<file path="src/rtl/cpu_mul_pkg.sv">
// ---------------------------------------------------------------------------
// cpu_mul_pkg
// Shared definitions for the HI/LO multiply controller and its neighbours in
// the CPU datapath: operand/product widths, settle-counter width, FSM state
// type, and the signed-overflow helper used when the product is captured.
// ---------------------------------------------------------------------------
package cpu_mul_pkg;

    localparam int DATA_W = 32;
    localparam int PROD_W = 64;
    localparam int CNT_W  = 4;

    typedef enum logic [0:0] {
        IDLE   = 1'b0,
        SETTLE = 1'b1
    } mul_state_e;

    // A 64-bit product fits in 32 signed bits only when the upper word is the
    // sign-extension of bit 31 of the lower word.
    function automatic logic prod_ovf(input logic [PROD_W-1:0] prod);
        return (prod[PROD_W-1:DATA_W] != {DATA_W{prod[DATA_W-1]}});
    endfunction

endpackage : cpu_mul_pkg

</file>
<file path="src/rtl/mul_hilo_ctrl.sv">
// ---------------------------------------------------------------------------
// mul_hilo_ctrl
// Sequences an external combinational multiplier and owns the HI/LO result
// registers. On start (in IDLE) the operands are latched onto mul_q/mul_m,
// the product is given SETTLE_CYCLES edges to settle, then captured into
// HI/LO together with a one-cycle done pulse. HI/LO can also be written from
// the bus while idle.
//
// Optional feature: define MUL_HILO_OVF_EN to add the ovf output, which flags
// a captured product that does not fit in 32 signed bits.
//
// Ports
//   clock          : rising-edge clock
//   clear          : asynchronous active-low reset
//   start          : multiply request, sampled in IDLE only
//   op_a, op_b     : signed operands
//   mul_q, mul_m   : latched operands driven to the external multiplier
//   mul_product    : multiplier result, bits [63:0] used, bit 64 ignored
//   hilo_wr_data   : bus write data for HI/LO
//   hi_wr_en       : bus write strobe for HI
//   lo_wr_en       : bus write strobe for LO
//   hi_out, lo_out : HI/LO register contents
//   ovf            : product overflow flag (MUL_HILO_OVF_EN only)
//   busy           : operation in flight
//   done           : one-cycle completion pulse
// ---------------------------------------------------------------------------
module mul_hilo_ctrl
    import cpu_mul_pkg::*;
#(
    parameter int SETTLE_CYCLES = 2
) (
    input  logic                clock,
    input  logic                clear,
    input  logic                start,
    input  logic [DATA_W-1:0]   op_a,
    input  logic [DATA_W-1:0]   op_b,
    output logic [DATA_W-1:0]   mul_q,
    output logic [DATA_W-1:0]   mul_m,
    input  logic [PROD_W:0]     mul_product,
    input  logic [DATA_W-1:0]   hilo_wr_data,
    input  logic                hi_wr_en,
    input  logic                lo_wr_en,
    output logic [DATA_W-1:0]   hi_out,
    output logic [DATA_W-1:0]   lo_out,
`ifdef MUL_HILO_OVF_EN
    output logic                ovf,
`endif
    output logic                busy,
    output logic                done
);

    localparam logic [CNT_W-1:0] CNT_LOAD = CNT_W'(SETTLE_CYCLES - 1);

    mul_state_e         state_q, state_d;
    logic [CNT_W-1:0]   cnt_q,   cnt_d;
    logic [DATA_W-1:0]  opa_q,   opa_d;
    logic [DATA_W-1:0]  opb_q,   opb_d;
    logic [DATA_W-1:0]  hi_q,    hi_d;
    logic [DATA_W-1:0]  lo_q,    lo_d;
    logic               busy_q,  busy_d;
    logic               done_q,  done_d;
    logic               ovf_q,   ovf_d;

    logic               accept_s;
    logic               capture_s;
    logic               unused_prod_msb_s;

    // Bit 64 of the multiplier output carries no information for a signed
    // 32x32 product.
    assign unused_prod_msb_s = mul_product[PROD_W];

    assign accept_s  = (state_q == IDLE) && start;
    assign capture_s = (state_q == SETTLE) && (cnt_q == {CNT_W{1'b0}});

    // State register and all datapath flops.
    always_ff @(posedge clock or negedge clear) begin
        if (!clear) begin
            state_q <= IDLE;
            cnt_q   <= {CNT_W{1'b0}};
            opa_q   <= {DATA_W{1'b0}};
            opb_q   <= {DATA_W{1'b0}};
            hi_q    <= {DATA_W{1'b0}};
            lo_q    <= {DATA_W{1'b0}};
            busy_q  <= 1'b0;
            done_q  <= 1'b0;
            ovf_q   <= 1'b0;
        end else begin
            state_q <= state_d;
            cnt_q   <= cnt_d;
            opa_q   <= opa_d;
            opb_q   <= opb_d;
            hi_q    <= hi_d;
            lo_q    <= lo_d;
            busy_q  <= busy_d;
            done_q  <= done_d;
            ovf_q   <= ovf_d;
        end
    end

    // Next-state and settle-counter logic.
    always_comb begin
        state_d = state_q;
        cnt_d   = cnt_q;
        case (state_q)
            IDLE: begin
                if (start) begin
                    state_d = SETTLE;
                    cnt_d   = CNT_LOAD;
                end else begin
                    state_d = IDLE;
                end
            end
            SETTLE: begin
                if (cnt_q == {CNT_W{1'b0}}) begin
                    state_d = IDLE;
                end else begin
                    cnt_d = cnt_q - {{(CNT_W-1){1'b0}}, 1'b1};
                end
            end
            default: begin
                state_d = IDLE;
                cnt_d   = {CNT_W{1'b0}};
            end
        endcase
    end

    // Output/datapath next values: operand latch, HI/LO load, status flags.
    always_comb begin
        opa_d  = opa_q;
        opb_d  = opb_q;
        hi_d   = hi_q;
        lo_d   = lo_q;
        busy_d = busy_q;
        done_d = 1'b0;
        ovf_d  = ovf_q;

        if (accept_s) begin
            opa_d  = op_a;
            opb_d  = op_b;
            busy_d = 1'b1;
        end else begin
            opa_d = opa_q;
        end

        // Bus writes land only while idle; a write coinciding with start still
        // lands and is later overwritten by the capture.
        if (state_q == IDLE) begin
            if (hi_wr_en) begin
                hi_d = hilo_wr_data;
            end else begin
                hi_d = hi_q;
            end
            if (lo_wr_en) begin
                lo_d = hilo_wr_data;
            end else begin
                lo_d = lo_q;
            end
        end else if (capture_s) begin
            hi_d   = mul_product[PROD_W-1:DATA_W];
            lo_d   = mul_product[DATA_W-1:0];
            done_d = 1'b1;
            busy_d = 1'b0;
            ovf_d  = prod_ovf(mul_product[PROD_W-1:0]);
        end else begin
            hi_d = hi_q;
        end
    end

    assign mul_q  = opa_q;
    assign mul_m  = opb_q;
    assign hi_out = hi_q;
    assign lo_out = lo_q;
    assign busy   = busy_q;
    assign done   = done_q;

`ifdef MUL_HILO_OVF_EN
    assign ovf = ovf_q;
`else
    logic unused_ovf_s;
    assign unused_ovf_s = ovf_q;
`endif

endmodule : mul_hilo_ctrl

</file>
<file path="config.mk">
export PLATFORM = ihp-sg13g2
export DESIGN_NAME = mul_hilo_ctrl
export DESIGN_NICKNAME = d
export VERILOG_FILES = /design/src/rtl/cpu_mul_pkg.sv /design/src/rtl/mul_hilo_ctrl.sv
export SDC_FILE = /design/constraint.sdc
export NUM_CORES = 1
export LEC_CHECK = 0
export BUFFER_PORTS_ARGS = -buffer_cell sg13g2_buf_4
export CELL_PAD_IN_SITES_DETAIL_PLACEMENT = 1
export CELL_PAD_IN_SITES_GLOBAL_PLACEMENT = 1
export CORE_UTILIZATION = 35
export DETAILED_ROUTE_END_ITERATION = 12
export PLACE_DENSITY_LB_ADDON = 0.1
export SYNTH_ARGS = -nofsm -noshare
export SYNTH_HDL_FRONTEND = slang
export SYNTH_SLANG_ARGS = --single-unit
</file>
<file path="constraint.sdc">
create_clock -name clock -period 0.97 [get_ports clock]
set_input_delay 0.0485 -clock clock [delete_from_list [all_inputs] [get_ports clock]]
set_output_delay 0.0485 -clock clock [all_outputs]
set_load 0.01 [all_outputs]
</file>
Word level (Yosys, flattened, before mapping)
Cells that the tools add are included.

storage, ports and cells
  input bits = 166
  output and inout bits = 130
  word-level logic and storage cells = 38
  register bits = 135

operators by class
  add/sub/neg operators = 1
  reductions and logical operators = 8
  muxes and demuxes = 17
  bitwise gates (word level) = 1
  equality and inequality tests = 3

operator list
  kind                 number
  $mux 32              6
  $mux 4               2
  $pmux 4 s2           1
  $mux 1               7
  $reduce_and 2->1     3
  $logic_not 4->1      1
  $ne 2x2->1 const B   2
  $reduce_bool 2->1    2
  $sub 4x1->4 const B  1
  $logic_and 1x1->1    2
  $ne 2x1->1 const B   1
  $pmux 1 s2           1
  $not 1->1            1

Logic depth before layout (Yosys ltp)
  depth in word-level cells = 5
  mapped depth = 7
  depth with buffers taken out = 4

Worst setup path after synthesis
No wires, ideal clock.

  path kind = reg2reg
  start point = reg cnt_q[0]
  end point = reg hi_q[0] (netlist: hi_out[0])
  period minus slack after synthesis = 0.937 ns
  path slack = 0.033 ns
  stages on the path, launching flop included = 8
  library setup time = 0.129 ns
  arrival = 0.807 ns
  data required time = 0.841 ns
  buffers on the path = 4
  cell sequence = dfrbpq_1 or2_1 buf_4 or3_1 buf_4 buf_16 buf_8 a22oi_1

on the way
  word-level cells in the longest chain between the ends = 4

RTL lines
  what                        RTL line             source
  start: declaration          mul_hilo_ctrl.sv:55  logic [CNT_W-1:0] cnt_q, cnt_d;
  start signal: assignment    mul_hilo_ctrl.sv:79  cnt_q <= {CNT_W{1'b0}};
  start signal: assignment    mul_hilo_ctrl.sv:89  cnt_q <= cnt_d;
  $logic_not 4->1             mul_hilo_ctrl.sv:73  assign capture_s = (state_q == SETTLE) && (cnt_q == {CNT_W{1'b0}});
  $logic_and 1x1->1           mul_hilo_ctrl.sv:73
  $ne 2x1->1 (no line)        n/a
  $reduce_and 2->1 (no line)  n/a
  end signal: assignment      mul_hilo_ctrl.sv:82  hi_q <= {DATA_W{1'b0}};
  end signal: assignment      mul_hilo_ctrl.sv:92  hi_q <= hi_d;
  end: declaration            mul_hilo_ctrl.sv:58  logic [DATA_W-1:0] hi_q, hi_d;

Every way passes these cells.
A chain may end at the register's enable or synchronous reset.

Worst setup path after layout
  start point = reg state_q
  end point = reg lo_q[1] (netlist: lo_out[1])

on the way
  word-level cells in the longest chain between the ends = 3
  elaborated cells on any way between the ends = 5
  classes of those cells = 1 x eq/ne; 1 x mux; 3 x reduce/logical

RTL lines
  what                        RTL line             source
  start: declaration          mul_hilo_ctrl.sv:54  mul_state_e state_q, state_d;
  start signal: assignment    mul_hilo_ctrl.sv:88  state_q <= state_d;
  $logic_and 1x1->1           mul_hilo_ctrl.sv:73
  $ne 2x1->1 (no line)        n/a
  $reduce_and 2->1 (no line)  n/a
  end signal: assignment      mul_hilo_ctrl.sv:83  lo_q <= {DATA_W{1'b0}};
  end signal: assignment      mul_hilo_ctrl.sv:93  lo_q <= lo_d;
  end: declaration            mul_hilo_ctrl.sv:59  logic [DATA_W-1:0] lo_q, lo_d;

Parallel ways exist; a longest one is shown, timed or not.

==> impl_table.tex <==
\begin{tabular}{lr}
\hline
Metric & Value \\
\hline
\multicolumn{2}{l}{\textbf{GRT}} \\
Maximum number of pins on one net before global-route repair & 17 \\
Antenna violations before repair & 0 \\
Total grt overflow & 0 \\
First-pass GRT wire length & 60000 µm \\
Number of global-route vias before repair & 7277 \\
GR Util All Layers & 11.9\% \\
\multicolumn{2}{l}{\textbf{Finish}} \\
Final core utilization & 67.2\% \\
Fraction of layout instances using a drive strength above 1 & 39.5\% \\
Number of antenna repair diodes & 0 \\
Count of nets after finishing & 1267 \\
Layout Cells excl Fill & 1106 \\
Post-synthesis to final-layout area growth & 86.9\% \\
\multicolumn{2}{l}{\textbf{Setup path}} \\
CP startpoint & state\_q \\
Startpoint class of the critical path & flop \\
Crit path capture type & flop \\
Worst Path Required & 1200 ps \\
R2R Path Start & state\_q \\
Arrival time at the worst endpoint & 1250 ps \\
CP Max Fanout & 7 \\
Number of cells on the worst reg-to-reg path & 5 \\
Capture point of the critical path & lo\_out[1] \\
Terminus of the critical flop-to-flop path & lo\_out[1] \\
Crit path kind & flop to flop \\
Reg-to-reg slack, setup & -50 ps \\
\multicolumn{2}{l}{\textbf{Power and ir drop}} \\
Internal Power & 23000 µW \\
Clock Power Share & 22.5\% \\
Portion of total power attributed to sequential cells & 40.1\% \\
Net Switching & 8210 µW \\
Pwr/cell area & 1500 mW/mm² \\
Logic gate share of total power & 37.4\% \\
Fraction of power spent switching nets & 26.3\% \\
Static leakage power & 0.779 µW \\
Maximum ir drop on the vdd rail & 20.3 mV \\
\multicolumn{2}{l}{\textbf{Detailed routing}} \\
DRC viols & 0 \\
Routed via count & 6570 \\
First-iteration detailed-routing DRC count & 333 \\
Aggregate routed wire length & 40800 µm \\
First drt pass iteration count & 4 \\
Avg Vias per Cell & 5.94 \\
Drt wl/cell & 36.8 µm \\
Remaining number of nets flagged by the antenna check after routing & 0 \\
\multicolumn{2}{l}{\textbf{Floorplanning}} \\
Die extent in y & 213 µm \\
Std-Cell Rows & 46 \\
Count of inserted tapcells & 0 \\
Effective utilization at floorplan & 36.0\% \\
Num ports & 296 \\
Core box area & 0.0309 mm² \\
Total Die Area & 0.0454 mm² \\
Die outline width & 213 µm \\
\multicolumn{2}{l}{\textbf{Timing}} \\
Worst-case headroom to the max-slew limit & 90.3\% \\
Final worst path period need & 1020 ps \\
\# setup viols final & 61 \\
Summed negative setup slack over all endpoints & -1140 ps \\
Worst hold slack & 12.1 ps \\
Setup repair after global routing missed its margin & true \\
Transition time at the pin with the least slew margin & 242 ps \\
Fin worst setup slack & -51.2 ps \\
Max-slew violation count & 0 \\
Number of hold violations in the final report & 0 \\
Max-fanout violation count & 1 \\
Worst Skew & 12.5 ps \\
Max frequency & 979 MHz \\
Share of the clock period used by the worst path after layout & 105\% \\
\multicolumn{2}{l}{\textbf{Placement}} \\
Final weighted congestion in routability-driven placement & 0.583 \\
Worst setup slack after placement & -80.3 ps \\
Placed wire-length estimate after detailed placement & 27900 µm \\
\# placed instances & 874 \\
Port bufs & 294 \\
\multicolumn{2}{l}{\textbf{Synthesis}} \\
Count of distinct cell types in the synthesized netlist & 21 \\
Synth Area per Inst & 21.7 µm² \\
Netlist area before placement & 0.0111 mm² \\
Number of warning messages in the yosys log & 1 \\
Number of standard cells after synthesis & 512 \\
Flop and latch count out of synthesis & 135 \\
Syn\_nets & 678 \\
Post-synthesis sequential area ratio & 59.6\% \\
\multicolumn{2}{l}{\textbf{Clock tree}} \\
Clock tree root buffer cell & sg13g2\_buf\_8 \\
Htree depth & 5 \\
Clock latency on the worst-skew pair & 370 ps \\
\# clock sinks & 135 \\
Register clock-pin slew on the reported worst setup and hold paths & 30 ps \\
CTS tree & built \\
Number of buffers created by CTS & 49 \\
Maximum count of clock buffers along a single path & 3 \\
\multicolumn{2}{l}{\textbf{Flow run}} \\
Reported max-cap violation count & 0 \\
\multicolumn{2}{l}{\textbf{Worst hold path}} \\
Min-delay worst type & input port to flop \\
\multicolumn{2}{l}{\textbf{Status}} \\
Violated checks & fanout limit, setup timing \\
Run status & complete, but fails checks \\
\hline
\end{tabular}
[power groups by stage]
stage / Clock, µW / Sequential [µW] / Combinational (µW)
final: 7010 / 12500 / 11700
after global routing: 7320 / 12700 / 12500
after CTS: 6990 / 12500 / 11200
after detailed placement: 0 / 12500 / 10400
after global placement: 0 / 12400 / 10200
after floorplan: 0 / 12700 / 4180
[metal layers]
layer	up-vias	part of all wire [%]	GRT usage [%]	wire (µm)
Metal2	3240	55	30.3	22300
Metal1	3223	-	-	-
Metal3	105	44	18.2	17800
Metal4	2	1.6	0.302	649
Metal5	-	0.052	0	21
[critical path: stages, from the launching register on]
cell and delay (ps):
sg13g2_dfrbpq_2 210, sg13g2_nand2b_2 140, sg13g2_buf_8 100, sg13g2_buf_1 80, sg13g2_a221oi_1 240, sg13g2_a22oi_1 120
[sequential cells by signal, indices dropped and copies added, names as in the netlist]
signal	count
state_q	1
hi_out	32
lo_out	32
done	1
cnt_q	4
busy	1
mul_q	32
mul_m	32
[how the worst min path moves through the flow]
stage	startpoint	to	slack, ps	cells after the start
4_1_cts	hilo_wr_data[10]	lo_out[10]	10	4
5_1_grt	hilo_wr_data[31]	lo_out[31]	10	4
2_1_floorplan	clear	busy	150	0
3_3_place_gp	op_a[28]	mul_q[28]	240	2
6_report	hilo_wr_data[31]	lo_out[31]	10	4
3_5_place_dp	op_a[29]	mul_q[29]	240	2
[cell type report]
cell class | count | area, µm²
timing repair buffer | 599 | 8780
clock inverter | 7 | 38.1
clock buffer | 49 | 1500
sequential | 135 | 6620
multi-input combinational | 313 | 3800
fill | 1697 | 10100
inverter | 3 | 18.1
[cells by family after synthesis]
logic type / count (synthesis) / share of synthesized area [%]
buf+inv: 64 / 6.36
compound gates: 136 / 15.4
flops: 135 / 59.6
mux: 64 / 10.5
simple gates: 113 / 8.25
[layout by cell type (no fill, tap or decap), types with 17 or more instances in the layout]
master                synthesis  final
sg13g2_dlygate4sd3_1          0    160
sg13g2_nor2b_1               35     35
sg13g2_nor2_1                67     67
sg13g2_dfrbpq_1             135    134
sg13g2_mux2_1                64     64
sg13g2_buf_2                 24     27
sg13g2_buf_1                 22     57
sg13g2_a22oi_1               64     64
sg13g2_buf_16                 1     17
sg13g2_a221oi_1              64     64
sg13g2_buf_4                  7    318
sg13g2_buf_8                  7     69
[stage by stage]
stage	area, µm²	power [µW]
final	20800	31200
after global routing	20800	32500
after CTS	20600	30700
after detailed placement	16300	22900
after global placement	16300	22600
after floorplan	11100	16900
[repair_timing]
action,in CTS,in global routing
pin swaps,11,23
resized for setup,17,19
hold endpoints to repair,131,0
endpoints found under the setup margin,91,111
hold buffers,160,0
setup buffers,7,9
[cells in the mapped netlist]
master | instances | share of area [%]
sg13g2_dfrbpq_1 | 135 | 60
sg13g2_mux2_1 | 64 | 10
sg13g2_buf_1 | 22 | 1.4
sg13g2_a221oi_1 | 64 | 8.4
sg13g2_buf_2 | 24 | 2.0
sg13g2_buf_4 | 7 | 0.92
sg13g2_buf_16 | 1 | 0.41
sg13g2_buf_8 | 7 | 1.5
sg13g2_o21ai_1 | 5 | 0.41
sg13g2_nor2b_1 | 35 | 2.9
sg13g2_or2_1 | 2 | 0.16
sg13g2_and2_1 | 1 | 0.082
sg13g2_nand2b_1 | 3 | 0.25
sg13g2_nor2_1 | 67 | 4.4
sg13g2_nand3b_1 | 1 | 0.11
sg13g2_nand2b_2 | 1 | 0.13
sg13g2_a21o_1 | 3 | 0.34
sg13g2_a22oi_1 | 64 | 6.3
sg13g2_or3_1 | 1 | 0.11
sg13g2_nor3_1 | 2 | 0.16
sg13g2_inv_1 | 3 | 0.15
(Power assumes the default switching activity.)
